--- src/rtl/pc_fetch_unit.sv ---
// pc_fetch_unit: program counter owner and instruction fetch front end.
// It issues one fetch at a time to instruction memory and keeps the returned
// words, each tagged with the address it came from, in a small FIFO that the
// decoder drains.
//
// Handshakes: imem_req_o/imem_gnt_i transfer a request on any rising edge where
// both are high. imem_rvalid_i returns one word for the single outstanding
// request. instr_valid_o/instr_ready_i pop the buffer head on any rising edge
// where both are high and no jump is taking place.
module pc_fetch_unit #(
  parameter int ADDR_W    = 8,
  parameter int INSTR_W   = 16,
  parameter int TGT_W     = 5,
  parameter int BUF_DEPTH = 2,
  parameter int RESET_PC  = 0
) (
  input  logic               clk,
  input  logic               rst_n,
  input  logic               halt_i,
  input  logic               jump_i,
  input  logic [TGT_W-1:0]   jump_tgt_i,
  output logic               imem_req_o,
  output logic [ADDR_W-1:0]  imem_addr_o,
  input  logic               imem_gnt_i,
  input  logic               imem_rvalid_i,
  input  logic [INSTR_W-1:0] imem_rdata_i,
  output logic               instr_valid_o,
  output logic [INSTR_W-1:0] instr_o,
  output logic [ADDR_W-1:0]  instr_pc_o,
  input  logic               instr_ready_i,
  output logic [ADDR_W-1:0]  pc_o
);

  localparam int CNT_W = $clog2(BUF_DEPTH + 1);
  localparam int PTR_W = $clog2(BUF_DEPTH);

  typedef enum logic [1:0] {
    ST_IDLE   = 2'd0,
    ST_FETCH  = 2'd1,
    ST_WAIT   = 2'd2,
    ST_HALTED = 2'd3
  } state_e;

  state_e              state_q, state_d;
  logic [ADDR_W-1:0]   pc_q, pc_d;
  logic [ADDR_W-1:0]   req_addr_q, req_addr_d;
  // Set when the outstanding response belongs to a flushed instruction stream.
  logic                stale_q, stale_d;

  logic [INSTR_W-1:0]  data_q [BUF_DEPTH];
  logic [ADDR_W-1:0]   addr_q [BUF_DEPTH];
  logic [PTR_W-1:0]    wr_ptr_q, rd_ptr_q;
  logic [CNT_W-1:0]    count_q;

  logic                req;
  logic                push;
  logic                pop;
  logic                credit_ok;
  logic [ADDR_W-1:0]   jump_pc;

  // In FETCH nothing is outstanding, so the only credit consumer is the buffer.
  assign credit_ok = (count_q < CNT_W'(BUF_DEPTH));
  assign jump_pc   = {{(ADDR_W-TGT_W){1'b0}}, jump_tgt_i};
  assign pop       = (count_q != '0) && instr_ready_i && !jump_i;

  // Next-state, PC update and request generation; jump overrides everything.
  always_comb begin
    state_d    = state_q;
    pc_d       = pc_q;
    req_addr_d = req_addr_q;
    stale_d    = stale_q;
    req        = 1'b0;
    push       = 1'b0;
    case (state_q)
      ST_IDLE: begin
        state_d = ST_FETCH;
      end
      ST_FETCH: begin
        req = credit_ok;
        if (req && imem_gnt_i) begin
          state_d    = ST_WAIT;
          pc_d       = pc_q + ADDR_W'(1);
          req_addr_d = pc_q;
          stale_d    = 1'b0;
        end else if (halt_i) begin
          state_d = ST_HALTED;
        end
      end
      ST_WAIT: begin
        if (imem_rvalid_i) begin
          push    = !stale_q;
          stale_d = 1'b0;
          state_d = halt_i ? ST_HALTED : ST_FETCH;
        end
      end
      ST_HALTED: begin
        if (!halt_i) state_d = ST_FETCH;
      end
      default: state_d = ST_IDLE;
    endcase
    if (jump_i) begin
      pc_d = jump_pc;
      push = 1'b0;
      // Any request still in flight after this edge belongs to the old stream.
      if (state_d == ST_WAIT) stale_d = 1'b1;
    end
  end

  // Control registers.
  always_ff @(posedge clk or negedge rst_n) begin
    if (!rst_n) begin
      state_q    <= ST_IDLE;
      pc_q       <= ADDR_W'(RESET_PC);
      req_addr_q <= '0;
      stale_q    <= 1'b0;
    end else begin
      state_q    <= state_d;
      pc_q       <= pc_d;
      req_addr_q <= req_addr_d;
      stale_q    <= stale_d;
    end
  end

  // Instruction buffer: push from memory, pop to decoder, flush on jump.
  always_ff @(posedge clk or negedge rst_n) begin
    if (!rst_n) begin
      wr_ptr_q <= '0;
      rd_ptr_q <= '0;
      count_q  <= '0;
      for (int i = 0; i < BUF_DEPTH; i++) begin
        data_q[i] <= '0;
        addr_q[i] <= '0;
      end
    end else if (jump_i) begin
      wr_ptr_q <= '0;
      rd_ptr_q <= '0;
      count_q  <= '0;
    end else begin
      if (push) begin
        data_q[wr_ptr_q] <= imem_rdata_i;
        addr_q[wr_ptr_q] <= req_addr_q;
        wr_ptr_q         <= wr_ptr_q + PTR_W'(1);
      end
      if (pop) begin
        rd_ptr_q <= rd_ptr_q + PTR_W'(1);
      end
      case ({push, pop})
        2'b10:   count_q <= count_q + CNT_W'(1);
        2'b01:   count_q <= count_q - CNT_W'(1);
        default: count_q <= count_q;
      endcase
    end
  end

  assign imem_req_o    = req;
  assign imem_addr_o   = pc_q;
  assign pc_o          = pc_q;
  assign instr_valid_o = (count_q != '0);
  assign instr_o       = instr_valid_o ? data_q[rd_ptr_q] : '0;
  assign instr_pc_o    = instr_valid_o ? addr_q[rd_ptr_q] : '0;

endmodule

--- config.mk ---
export PLATFORM = ihp-sg13g2
export DESIGN_NAME = pc_fetch_unit
export DESIGN_NICKNAME = d
export VERILOG_FILES = /design/src/rtl/pc_fetch_unit.sv
export SDC_FILE = /design/constraint.sdc
export NUM_CORES = 1
export LEC_CHECK = 0
export ABC_AREA = 1
export BUFFER_PORTS_ARGS = -buffer_cell sg13g2_buf_2
export CAP_MARGIN = 20
export CORE_UTILIZATION = 37
export CTS_BUF_LIST = sg13g2_buf_4
export CTS_CLUSTER_SIZE = 5
export DETAILED_ROUTE_END_ITERATION = 10
export HOLD_SLACK_MARGIN = 0.12
export SYNTH_ARGS = -nofsm -noshare
export SYNTH_HDL_FRONTEND = slang
export SYNTH_SLANG_ARGS = --single-unit
--- constraint.sdc ---
create_clock -name clk -period 1.1 [get_ports clk]
set_input_delay 0.165 -clock clk [delete_from_list [all_inputs] [get_ports clk]]
set_output_delay 0.165 -clock clk [all_outputs]
set_load 0.01 [all_outputs]
**After elaboration in Yosys (flattened, before gate mapping)**

Index checks and enable logic that the tools add are counted.
Widths: inputs -> output; s select.

- RAM bits: 0
- Output and inout port bits: 42
- Bits in read-only memories: 0
- Register bits after elaboration: 71
- Word-level logic and storage cells: 83
- Latch bits: 0
- Memories kept: 0
- Input port bits: 28

- Shift-type cells: 0
- Eq/ne operators: 6
- Multipliers: 0
- Div/mod/pow operators: 0
- $lt $le $gt $ge: 4
- Reduce and logical (&&, ||, !) cells: 16
- Add/subtract/negate cells: 5
- Muxes and demuxes: 38
- Bitwise operators: 3

Operator list:

| cell | count |
|---|---|
| $mux 16 | 5 |
| $mux 8 | 8 |
| $bwmux 32 | 1 |
| $bwmux 16 | 1 |
| $demux 16 s1 | 1 |
| $mux 1 | 12 |
| $mux 2 | 6 |
| $reduce_bool 2->1 | 5 |
| $add 8x1->8 const B | 1 |
| $demux 8 s1 | 1 |
| $eq 2x2->1 const B | 4 |
| $pmux 2 s4 | 1 |
| $reduce_and 2->1 | 3 |
| $eq 2x1->1 const B | 2 |
| $ge 2x2->1 const B | 2 |
| $logic_and 1x1->1 | 4 |
| $not 1->2 | 2 |
| $pmux 2 s2 | 1 |
| $reduce_bool 3->1 | 1 |
| $add 1x1->1 const B | 2 |
| $add 2x1->2 const B | 1 |
| $logic_not 1->1 | 2 |
| $logic_not 2->1 | 1 |
| $lt 2x1->1 const B | 1 |
| 4 further kinds | 4 |

**Longest topological paths before layout**

Gate-level depths: netlist (run 1).

- Word-level depth: 7
- Depth in mapped cells: 8
- Depth with buffers taken out: 8

**Worst setup path after synthesis (run 1)**

Ideal clock, no wire load.

- Kind: reg-to-reg
- Start point: register pc_q[0] (netlist: imem_addr_o[0])
- End point: register pc_q[7] (netlist: imem_addr_o[7])
- Required time: 0.979 ns
- Arrival: 0.816 ns
- Stages on the path, launching flop included: 7
- Setup time: 0.121 ns
- Buffers on the path: 0
- Clock period less this slack: 0.936 ns
- Slack: 0.164 ns
- Path through: dfrbpq_1 -> nand3_1 -> nor3_2 -> nand2_1 -> nor2_1 -> nor2_1 -> nor2_1

- Cells in the longest elaborated chain, start to end: 4

Ends and longest elaborated chain:

| item | line | source |
|---|---|---|
| start: declaration | 45 | `logic [ADDR_W-1:0] pc_q, pc_d;` |
| start signal: assignment | 113 | `pc_q <= ADDR_W'(RESET_PC);` |
| start signal: assignment | 118 | `pc_q <= pc_d;` |
| $add 8x1->8 | 82 | `pc_d = pc_q + ADDR_W'(1);` |
| $mux 8 | 80 | `if (req && imem_gnt_i) begin` |
| $mux 8 | 74 | `case (state_q)` |
| $mux 8 | 101 | `if (jump_i) begin` |

No other way between the ends. The select of a mux whose other input is x is not followed.
A chain may end at the register's enable or synchronous reset.

**Worst setup path in the final report (run 1)**

- Start point: register rd_ptr_q
- End point: output port instr_o[5]

- Cells in the longest elaborated chain, start to end: 5

Ends and longest elaborated chain:

| item | line | source |
|---|---|---|
| start: declaration | 52 | `logic [PTR_W-1:0] wr_ptr_q, rd_ptr_q;` |
| start signal: assignment | 145 | `rd_ptr_q <= rd_ptr_q + PTR_W'(1);` |
| $not 1->2 (implied by the code) | 159 | `assign instr_o = instr_valid_o ? data_q[rd_ptr_q] : '0;` |
| $mux 16 (implied by the code) (3 in series) | 159 |  |
| $mux 16 | 159 |  |
| end: declaration | 28 | `output logic [INSTR_W-1:0] instr_o,` |

No other way between the ends. The select of a mux whose other input is x is not followed.

==> results.yml, run 1 <==
min_path:
  min_to: "state_q[0]$_DFF_PN0_"
  hp-class: "in -> reg"
  min_from: "imem_gnt_i"
  hold_depth: 4
detailed_routing:
  route.metal3.wl_mm: 5.37
  wl_mm: 11.6
  drt-initial-drc-count: 160
  drc: 0
  ant_nets: 0
  routed-via-count: 2877
  wl_metal4_um: 84
  firstDrtPassIters: 4
  wl_metal2_mm: 6.11
  wire_per_inst_um: 21.1
  drt-vias-per-instance: 5.25
clock_network:
  htree_levels: 4
  cts_tree: "built"
  clockBufferDepth: 2
  clkSinkCount: 71
  clock-root-buffer: "buf_4"
  clk_pin_slew_worst_paths_ps: 40
  cts_buffers: 17
  clk-insertion-delay-late_ps: 280
worst_setup_path:
  arrival_ps: 960
  critPathMaxFanout: 8
  worstReg2RegEnd: "data_q[7]$_DFFE_PN0P_"
  r2r_slack_ps: 70
  cp.required_ps: 940
  ff2ff_path_depth: 6
  crit_path_start_kind: "flip-flop"
  r2r-start: "state_q[1]$_DFF_PN0_"
  endpoint_kind: "primary output"
  path_class: "reg -> out"
final_layout:
  diodes: 0
  fin_area_sq_mm: 0.00806
  mostFrequentLayoutCells: "o21ai_1 (82), buf_2 (78), nand2_1 (74), dfrbpq_1 (68), inv_1 (64)"
  final_net_count: 569
  drive_gt1_frac: 0.261
  syn2layout_area_growth_pct: 33.1
  final_common_cell: "o21ai_1"
die:
  rows: 33
  dieArea_sq_mm: 0.0265
  die_x_um: 163
  io_pins: 70
  tap-cell-count: 0
  core_sq_mm: 0.0159
  die_y_um: 163
  start_util: 0.382
sta:
  skew_ps: 5.44
  fmaxAchievable_mhz: 889
  drv_fanout: 1
  timing.final.ws_setup_ps: -24.3
  max_slew_margin: 0.923
  min_period_ps: 1120
  grt_setup_unrepaired: "yes"
  finalCritPeriodShare: 1.02
  setup_viol: 14
  hold-worst-slack_ps: 166
  final_hold_viol_count: 0
  maxSlewViolCount: 0
  tightest_slew_ps: 193
synth:
  synthXorXnorAreaFrac: 0.00719
  yosys_warnings: 1
  syn_area_sq_mm: 0.00605
  synth_flop_cell: "dfrbpq_1"
  seq_area_frac_synth: 0.574
  ys_ff_latch: 71
  synth.net_count: 419
  synth_compound_area_frac: 0.171
  synth_top_area_share: 0.574
  synthMuxAreaShare: 0
  yosys-top-cells-area: "dfrbpq_1 (57%), o21ai_1 (12%), nand2_1 (9.0%)"
  synth_comb_area_leader: "compound AO/OA/AOI/OAI gates"
  netlist_instances: 391
  syn_area_per_cell_sq_um: 15.5
  synth-simple-area-share: 0.153
  synth_largest_area_cell: "dfrbpq_1"
  ys_types: 22
placed_design:
  port-buffer-count: 69
  dpl-instance-area_sq_mm: 0.00706
  routabilityCongestion: 0.539
  post-dp-hpwl_mm: 8.68
pwr:
  power_per_cell_area_mw_per_mm2: 981
  sw_frac_of_total: 0.236
  p_int_w: 0.00604
  leakagePower_nw: 537
  pwr-share-seq: 0.585
  ir_drop_mv: 17.3
  fin_total_pwr_w: 0.00791
  p_clk_frac: 0.149
  combPwrFrac: 0.266
  switchingPower_w: 0.00187
outcome:
  status: "finished with violations"
  violations: "fanout limit, setup timing"
global_route:
  grt_pass1_wl_mm: 18.9
  grt_max_degree: 17
  grt_overflow: 0
  antenna_found_initial: 0
  grt_usage: 0.0622
  grt_pass1_vias: 3100
run:
  cap_viol_max_count: 0
## sequential cells by signal, summed over array words and instances, names as in the netlist
signal / count
data_q: 32
addr_q: 16
imem_addr_o: 8
req_addr_q: 8
count_q: 2
state_q: 2
rd_ptr_q: 1
stale_q: 1
wr_ptr_q: 1
## worst max-delay path, cell delays in order (launching register included)
cell and delay (ps):
dfrbpq_2 230, buf_8 110, buf_1 90, o21ai_1 70, a21oi_1 70, buf_2 100
## routing by layer
metal | GRT usage | vias up | part of all wire
Metal3 | 0.107 | 27 | 0.46
Metal5 | 0 | - | 0
Metal2 | 0.145 | 1242 | 0.53
Metal4 | 0 | 0 | 0.0073
Metal1 | - | 1608 | -
## worst max-delay path by stage
stage | from | endpoint | depth (start not counted)
after floorplan | imem_addr_o[0]$_DFFE_PN0P_ | imem_addr_o[7]$_DFFE_PN0P_ | 6
after global placement | jump_i | addr_q[8]$_DFFE_PN0P_ | 7
after detailed placement | count_q[1]$_DFFE_PN0P_ | instr_pc_o[6] | 6
after CTS | count_q[0]$_DFFE_PN0P_ | instr_o[13] | 7
after global routing | count_q[1]$_DFFE_PN0P_ | instr_o[10] | 7
final | rd_ptr_q$_DFFE_PN0P_ | instr_o[5] | 5
## cell families (layout without fill, tap and decap cells)
logic type / after synthesis / after routing
flip-flops: 71 / 71
AO/OA/AOI/OAI: 114 / 114
buffers and inverters: 86 / 243
XOR/XNOR: 3 / 3
AND/OR/NAND/NOR: 117 / 117
## layout make-up
type	count	area (sq um)
Timing Repair Buffer	159	1900
Inverter	58	328
Clock inverter	9	49.0
Fill cell	942	7810
Clock buffer	17	247
Sequential cell	71	3480
Multi-Input combinational cell	234	2050
## power by group through the flow
stage | logic (W) | registers (W) | clock network, W
2_1_floorplan | 0.000942 | 0.00461 | 0
3_3_place_gp | 0.00170 | 0.00467 | 0
3_5_place_dp | 0.00175 | 0.00468 | 0
4_1_cts | 0.00207 | 0.00463 | 0.00121
5_1_grt | 0.00234 | 0.00467 | 0.00132
6_report | 0.00210 | 0.00463 | 0.00118
## metrics by stage
step / util / cells / TNS (ps) / worst slack (ps)
floorplan: - / 391 / 0 / 164
global placement: 0.445 / 485 / 0 / 78.6
detailed placement: 0.445 / 485 / 0 / 55.3
CTS: 0.501 / 542 / -618 / -47.4
global route: 0.508 / 548 / -2400 / -129
finish: 0.508 / 548 / -187 / -24.3
## timing repair
item,CTS,global route
hold endpoints to repair,39,3
pin swaps,3,6
endpoints found under the setup margin,25,59
setup buffers,8,6
resized for setup,22,11
gates cloned,0,0
hold buffers,23,1
## synthesized netlist by cell type, types with 3 or more instances
master	instances
inv_1	56
nor2b_1	3
nor3_1	3
nand2_1	75
nand2_2	3
buf_4	5
o21ai_1	82
buf_1	21
a21oi_1	31
nor2_1	15
nand3_1	12
dfrbpq_1	71
(Power assumes the default switching activity.)
==> run 2: changes to the inputs <==
--- a/config.mk
+++ b/config.mk
@@ -5,7 +5,6 @@
 export SDC_FILE = /design/constraint.sdc
 export NUM_CORES = 1
 export LEC_CHECK = 0
-export ABC_AREA = 1
 export BUFFER_PORTS_ARGS = -buffer_cell sg13g2_buf_2
 export CAP_MARGIN = 20
 export CORE_UTILIZATION = 37
==> run 2 against run 1 <==
  * Largest power group unchanged
  * Global-route usage decreased by 0.39 points
  * Critical path type unchanged
  * The flow finishes with violations (fanout limit)
  * Maximum frequency increased by 3.1%
  * Clock-buffer cell count is the same
  * First-iteration DRC count down 50%
  * Highest routed layer unchanged
==> results.yml, run 2 <==
outcome:
  status: "finished with violations"
  violations: "fanout limit"
sta:
  setup_viol: 0
  maxSlewViolCount: 0
  drv_fanout: 1
  grt_setup_unrepaired: "yes"
  finalCritPeriodShare: 0.992
  tightest_slew_ps: 233
  fmaxAchievable_mhz: 917
  skew_ps: 7.06
  final_hold_viol_count: 0
  min_period_ps: 1090
  max_slew_margin: 0.907
  tns_ps: 0
detailed_routing:
  wire_per_inst_um: 23.5
  routed-via-count: 2427
  drt-initial-drc-count: 80
  drt-vias-per-instance: 5.26
  wl_mm: 10.9
  firstDrtPassIters: 4
  drc: 0
  ant_nets: 0
final_layout:
  instances_no_fill: 461
  fin_area_sq_mm: 0.00810
  largest_register_ffs: 32
  largest_register: "data_q"
  final_net_count: 476
  syn2layout_area_growth_pct: 34.4
  reg_top3: "data_q x32, addr_q x16"
  final_common_cell: "buf_2"
  drive_gt1_frac: 0.308
  diodes: 0
  mostFrequentLayoutCells: "buf_2 (72), dfrbpq_1 (67), mux2_1 (53), nand2_1 (33), buf_1 (32)"
placed_design:
  dp_cells: 391
  post-dp-hpwl_mm: 7.95
  port-buffer-count: 69
  dpl-instance-area_sq_mm: 0.00698
  routabilityCongestion: 0.538
global_route:
  antenna_found_initial: 0
  use_metal4: 0
  metal2_usage: 0.142
  grt_overflow: 0
  grt_pass1_wl_mm: 17.2
  grt.busiest_layer: "Metal2"
  grt_use_metal3: 0.0957
  grt_usage: 0.0583
  grt_max_degree: 17
  grt_pass1_vias: 2692
worst_setup_path:
  endpoint_kind: "primary output"
  ff2ff_path_depth: 6
  crit_path_start_kind: "flip-flop"
  crit_start: "rd_ptr_q$_DFFE_PN0P_"
  critPathMaxFanout: 8
  path_class: "reg -> out"
  r2r-start: "state_q[0]$_DFF_PN0_"
  worst_path_max_delay_cell: "dfrbpq_2"
  cp.required_ps: 940
  path_cells: "buf_8 > buf_8 > nand2b_1 > a21oi_1 > buf_2"
  r2r_slack_ps: 60
  worstReg2RegEnd: "data_q[13]$_DFFE_PN0P_"
  slowest_delay_ps: 210
  crit_end: "instr_o[2]"
  arrival_ps: 930
  cp_common_cell: "buf_8"
die:
  tap-cell-count: 0
  io_pins: 70
  core_sq_mm: 0.0159
  start_util: 0.380
  die_x_um: 163
  dieArea_sq_mm: 0.0264
  die_y_um: 163
  rows: 33
pwr:
  leakagePower_nw: 549
  fin_total_pwr_w: 0.00667
  power_per_cell_area_mw_per_mm2: 824
  ir_drop_mv: 6.57
clock_network:
  clk-insertion-delay-late_ps: 290
  clock-root-buffer: "buf_4"
  clockBufferDepth: 2
  clkSinkCount: 71
  clk_pin_slew_worst_paths_ps: 40
  cts_buffers: 17
  cts_tree: "built"
  htree_levels: 4
synth:
  synth_flop_cell: "dfrbpq_1"
  yosys-top-cells-count: "dfrbpq_1 (71), mux2_1 (53), nand2_1 (35)"
  syn_area_per_cell_sq_um: 20.3
  synth.net_count: 325
  netlist_instances: 297
  ys_types: 24
  yosys_warnings: 1
  synth_largest_area_cell: "dfrbpq_1"
  syn_area_sq_mm: 0.00603
  seq_area_frac_synth: 0.577
  synth_top_area_share: 0.577
  yosys-top-cells-area: "dfrbpq_1 (58%), mux2_1 (16%), nand2_1 (4.2%)"
  ys_ff_latch: 71
  synth.most_common_cell: "dfrbpq_1"
min_path:
  hp-class: "in -> reg"
run:
  cap_viol_max_count: 0
-- run 2: logic make-up after synthesis --
group / after synthesis / synth area share
AOI/OAI and AO/OA: 40 / 0.0620
xor gates and xnor gates: 11 / 0.0265
buffers and inverters: 32 / 0.0473
DFF: 71 / 0.577
muxes: 53 / 0.160
and+or+nand+nor: 90 / 0.127
-- run 2: worst max-delay path, delay by kind of cell (launching register included) --
kind / cells / cell delay (ps)
AOI/OAI and AO/OA: 1 / 70
buffers and inverters: 3 / 280
and+or+nand+nor: 1 / 80
DFF: 1 / 210
-- run 2: routing by layer --
| layer | part of all wire | wire length (um) | up-vias |
|---|---|---|---|
| Metal5 | 0 | 0 | - |
| Metal4 | 0.0012 | 13 | 0 |
| Metal3 | 0.45 | 4930 | 2 |
| Metal2 | 0.54 | 5910 | 1059 |
| Metal1 | - | - | 1366 |
-- run 2: final cells by class --
| type | instances | area (sq um) |
|---|---|---|
| Fill cell | 868 | 7770 |
| Sequential cell | 71 | 3490 |
| Multi-Input combinational cell | 194 | 2370 |
| Timing Repair Buffer | 155 | 1870 |
| Clock buffer | 17 | 247 |
| Clock inverter | 15 | 81.6 |
| Inverter | 9 | 49.0 |
-- run 2: how the worst min path moves through the flow --
stage | from | end | slack, ps | cells after the start
2_1_floorplan | rst_n | addr_q[0]$_DFFE_PN0P_ | 260 | 0
3_3_place_gp | req_addr_q[2]$_DFFE_PN0P_ | req_addr_q[2]$_DFFE_PN0P_ | 280 | 2
3_5_place_dp | req_addr_q[2]$_DFFE_PN0P_ | req_addr_q[2]$_DFFE_PN0P_ | 290 | 2
4_1_cts | halt_i | state_q[1]$_DFF_PN0_ | 130 | 5
5_1_grt | halt_i | state_q[1]$_DFF_PN0_ | 140 | 5
6_report | halt_i | state_q[1]$_DFF_PN0_ | 140 | 5
-- run 2: through the flow --
step | hold WS, ps | setup slack (ps) | util
floorplan | 262 | -13.3 | -
global placement | 285 | 82.0 | 0.440
detailed placement | 292 | 60.3 | 0.440
CTS | 129 | -13.1 | 0.498
global route | 143 | -82.4 | 0.511
finish | 139 | 9.03 | 0.511
-- run 2: timing repair --
action,CTS,global route
hold buffers,27,0
gates cloned,0,0
resized for setup,23,21
pin swaps,9,10
setup endpoints to repair,24,41
endpoints found under the hold margin,41,0
setup buffers,3,9
-- run 2: report_power, final --
part,internal [W],switching (W)
combinational,0.000570,0.000369
clock,0.000603,0.000627
sequential,0.00428,0.000222
==> run 3: changes to the inputs <==
--- a/config.mk
+++ b/config.mk
@@ -12,6 +12,7 @@
 export CTS_CLUSTER_SIZE = 5
 export DETAILED_ROUTE_END_ITERATION = 10
 export HOLD_SLACK_MARGIN = 0.12
+export PLACE_DENSITY = 0.57
 export SYNTH_ARGS = -nofsm -noshare
 export SYNTH_HDL_FRONTEND = slang
 export SYNTH_SLANG_ARGS = --single-unit
==> run 3 against run 2 <==
  * The flow finishes with violations (fanout limit, setup timing)
  * Clock-buffer cell count unchanged
  * Power down 0.77%
  * First-iteration DRC count down 5.0%
  * Register-to-register slack about the same
  * Cell count down 1.1%
  * Highest routed layer unchanged
  * Largest power group unchanged
  * Sequential share of layout area up 0.097 points
  * Sequential cell count unchanged
  * Critical path type unchanged
  * Critical endpoint is now instr_o[0]
  * Clock skew about the same
==> results.yml, run 3 (synthesized netlist as in run 2, its figures left out) <==
final_layout:
  multiInputGateArea_sq_mm: 0.00238
  mostFrequentLayoutCells: "buf_2 (77), dfrbpq_1 (67), mux2_1 (53), nand2_1 (32), buf_1 (31)"
  diodes: 0
  largest_register: "data_q"
  syn2layout_area_growth_pct: 34.1
  fin_area_sq_mm: 0.00808
  instances_no_fill: 456
  final_net_count: 477
  drive_gt1_frac: 0.320
  final_common_cell: "buf_2"
  reg_top3: "data_q x32, addr_q x16"
  nFillCells: 902
  seqCellArea_sq_mm: 0.00349
  largest_register_ffs: 32
clock_network:
  clk_pin_slew_worst_paths_ps: 40
  htree_levels: 4
  cts_buffers: 17
  clk-insertion-delay-late_ps: 280
  clkSinkCount: 71
  cts_tree: "built"
  clockBufferDepth: 2
  clock-root-buffer: "buf_4"
sta:
  tns_ps: -30.3
  fmaxAchievable_mhz: 902
  maxSlewViolCount: 0
  final_hold_viol_count: 0
  setup_viol: 7
  hold-worst-slack_ps: 166
  grt_setup_unrepaired: "yes"
  min_period_ps: 1110
  finalCritPeriodShare: 1.01
  tightest_slew_ps: 196
  skew_ps: 7.16
  timing.final.ws_setup_ps: -9.17
  drv_fanout: 1
  max_slew_margin: 0.922
pwr:
  power_per_cell_area_mw_per_mm2: 819
  p_clk_frac: 0.178
  switchingPower_w: 0.00118
  p_int_w: 0.00544
  sw_frac_of_total: 0.179
  ir_drop_mv: 14.7
  leakagePower_nw: 543
  fin_total_pwr_w: 0.00662
  combPwrFrac: 0.142
  pwr-share-seq: 0.680
detailed_routing:
  firstDrtPassIters: 4
  wire_per_inst_um: 24.2
  drt-vias-per-instance: 5.30
  ant_nets: 0
  routed-via-count: 2419
  wl_mm: 11.0
  drc: 0
  drt-initial-drc-count: 76
placed_design:
  dp_cells: 388
  port-buffer-count: 69
  routabilityCongestion: 0.528
  post-dp-hpwl_mm: 8.14
  dpl-instance-area_sq_mm: 0.00693
die:
  start_util: 0.380
  tap-cell-count: 0
  die_x_um: 163
  core_sq_mm: 0.0159
  rows: 33
  io_pins: 70
  dieArea_sq_mm: 0.0264
  die_y_um: 163
worst_setup_path:
  worst_path_max_delay_cell: "dfrbpq_2"
  arrival_ps: 940
  path_class: "reg -> out"
  crit_path_start_kind: "flip-flop"
  endpoint_kind: "primary output"
  slowest_delay_ps: 230
  path_cells: "buf_8 > buf_16 > nand2b_1 > a21oi_2 > buf_2"
  critPathMaxFanout: 8
  cp.required_ps: 940
global_route:
  grt_max_degree: 17
  antenna_found_initial: 0
  grt_usage: 0.0588
  grt_pass1_vias: 2782
  grt_overflow: 0
  grt_pass1_wl_mm: 17.6
outcome:
  status: "finished with violations"
  violations: "fanout limit, setup timing"
run:
  cap_viol_max_count: 0
min_path:
  hp-class: "in -> reg"
## run 3: changes by cell type in the layout (fill, tap and decap cells not counted), moves of 2 or more
cell	before	now
buf_2	72	77
dlygate4sd3_1	27	25
buf_8	18	20
buf_4	22	19
inv_1	24	18
## run 3: metrics by stage
stage,setup slack [ps],util
2_1_floorplan,-13.3,-
3_3_place_gp,49.3,0.437
3_5_place_dp,61.5,0.437
4_1_cts,-46.8,0.493
5_1_grt,-96.3,0.509
6_report,-9.17,0.509
## run 3: final timing paths
| path | from | endpoint | slack, ps | cells past startpoint |
|---|---|---|---|---|
| min | instr_ready_i | rd_ptr_q$_DFFE_PN0P_ | 170 | 4 |
| min reg2reg | req_addr_q[4]$_DFFE_PN0P_ | req_addr_q[4]$_DFFE_PN0P_ | 300 | 2 |
| min in group asynchronous | rst_n | state_q[0]$_DFF_PN0_ | 480 | 2 |
| max | rd_ptr_q$_DFFE_PN0P_ | instr_o[0] | -9 | 5 |
| max reg2reg | state_q[0]$_DFF_PN0_ | data_q[2]$_DFFE_PN0P_ | 70 | 6 |
| max in group asynchronous | rst_n | data_q[3]$_DFFE_PN0P_ | 250 | 4 |
## run 3: timing repair
item                       CTS  global route
pin swaps                   15             6
setup buffers                4            14
hold buffers                23             2
setup endpoints to repair   25            32
cloned                       0             0
hold endpoints to repair    39             1
gates resized for setup     27            19
## run 3: power groups by stage
stage / combinational, W / clock (W) / sequential (W)
2_1_floorplan: 0.000562 / 0 / 0.00448
3_3_place_gp: 0.000791 / 0 / 0.00454
3_5_place_dp: 0.000802 / 0 / 0.00455
4_1_cts: 0.000900 / 0.00121 / 0.00451
5_1_grt: 0.00103 / 0.00134 / 0.00456
6_report: 0.000937 / 0.00118 / 0.00450
## run 3: critical path, delay by kind of cell (launching register included)
kind            cells  cell delay (ps)
buf+inv             3              280
compound gates      1               70
flops               1              230
simple gates        1               90
## run 3: area by class of cell
class	count	share of cell area
multi-input cells	194	0.294
repair buffers	156	0.232
inverters	9	0.00606
flip-flops and latches	71	0.431
clock buffers	17	0.0305
clock inverters	9	0.00606
## run 3: routing by layer
metal,routed length (um),part of all wire,up-vias,global-route usage
Metal5,0,0,-,0
Metal4,15,0.0014,0,0
Metal3,5060,0.46,8,0.102
Metal2,5940,0.54,1048,0.136
Metal1,-,-,1363,-
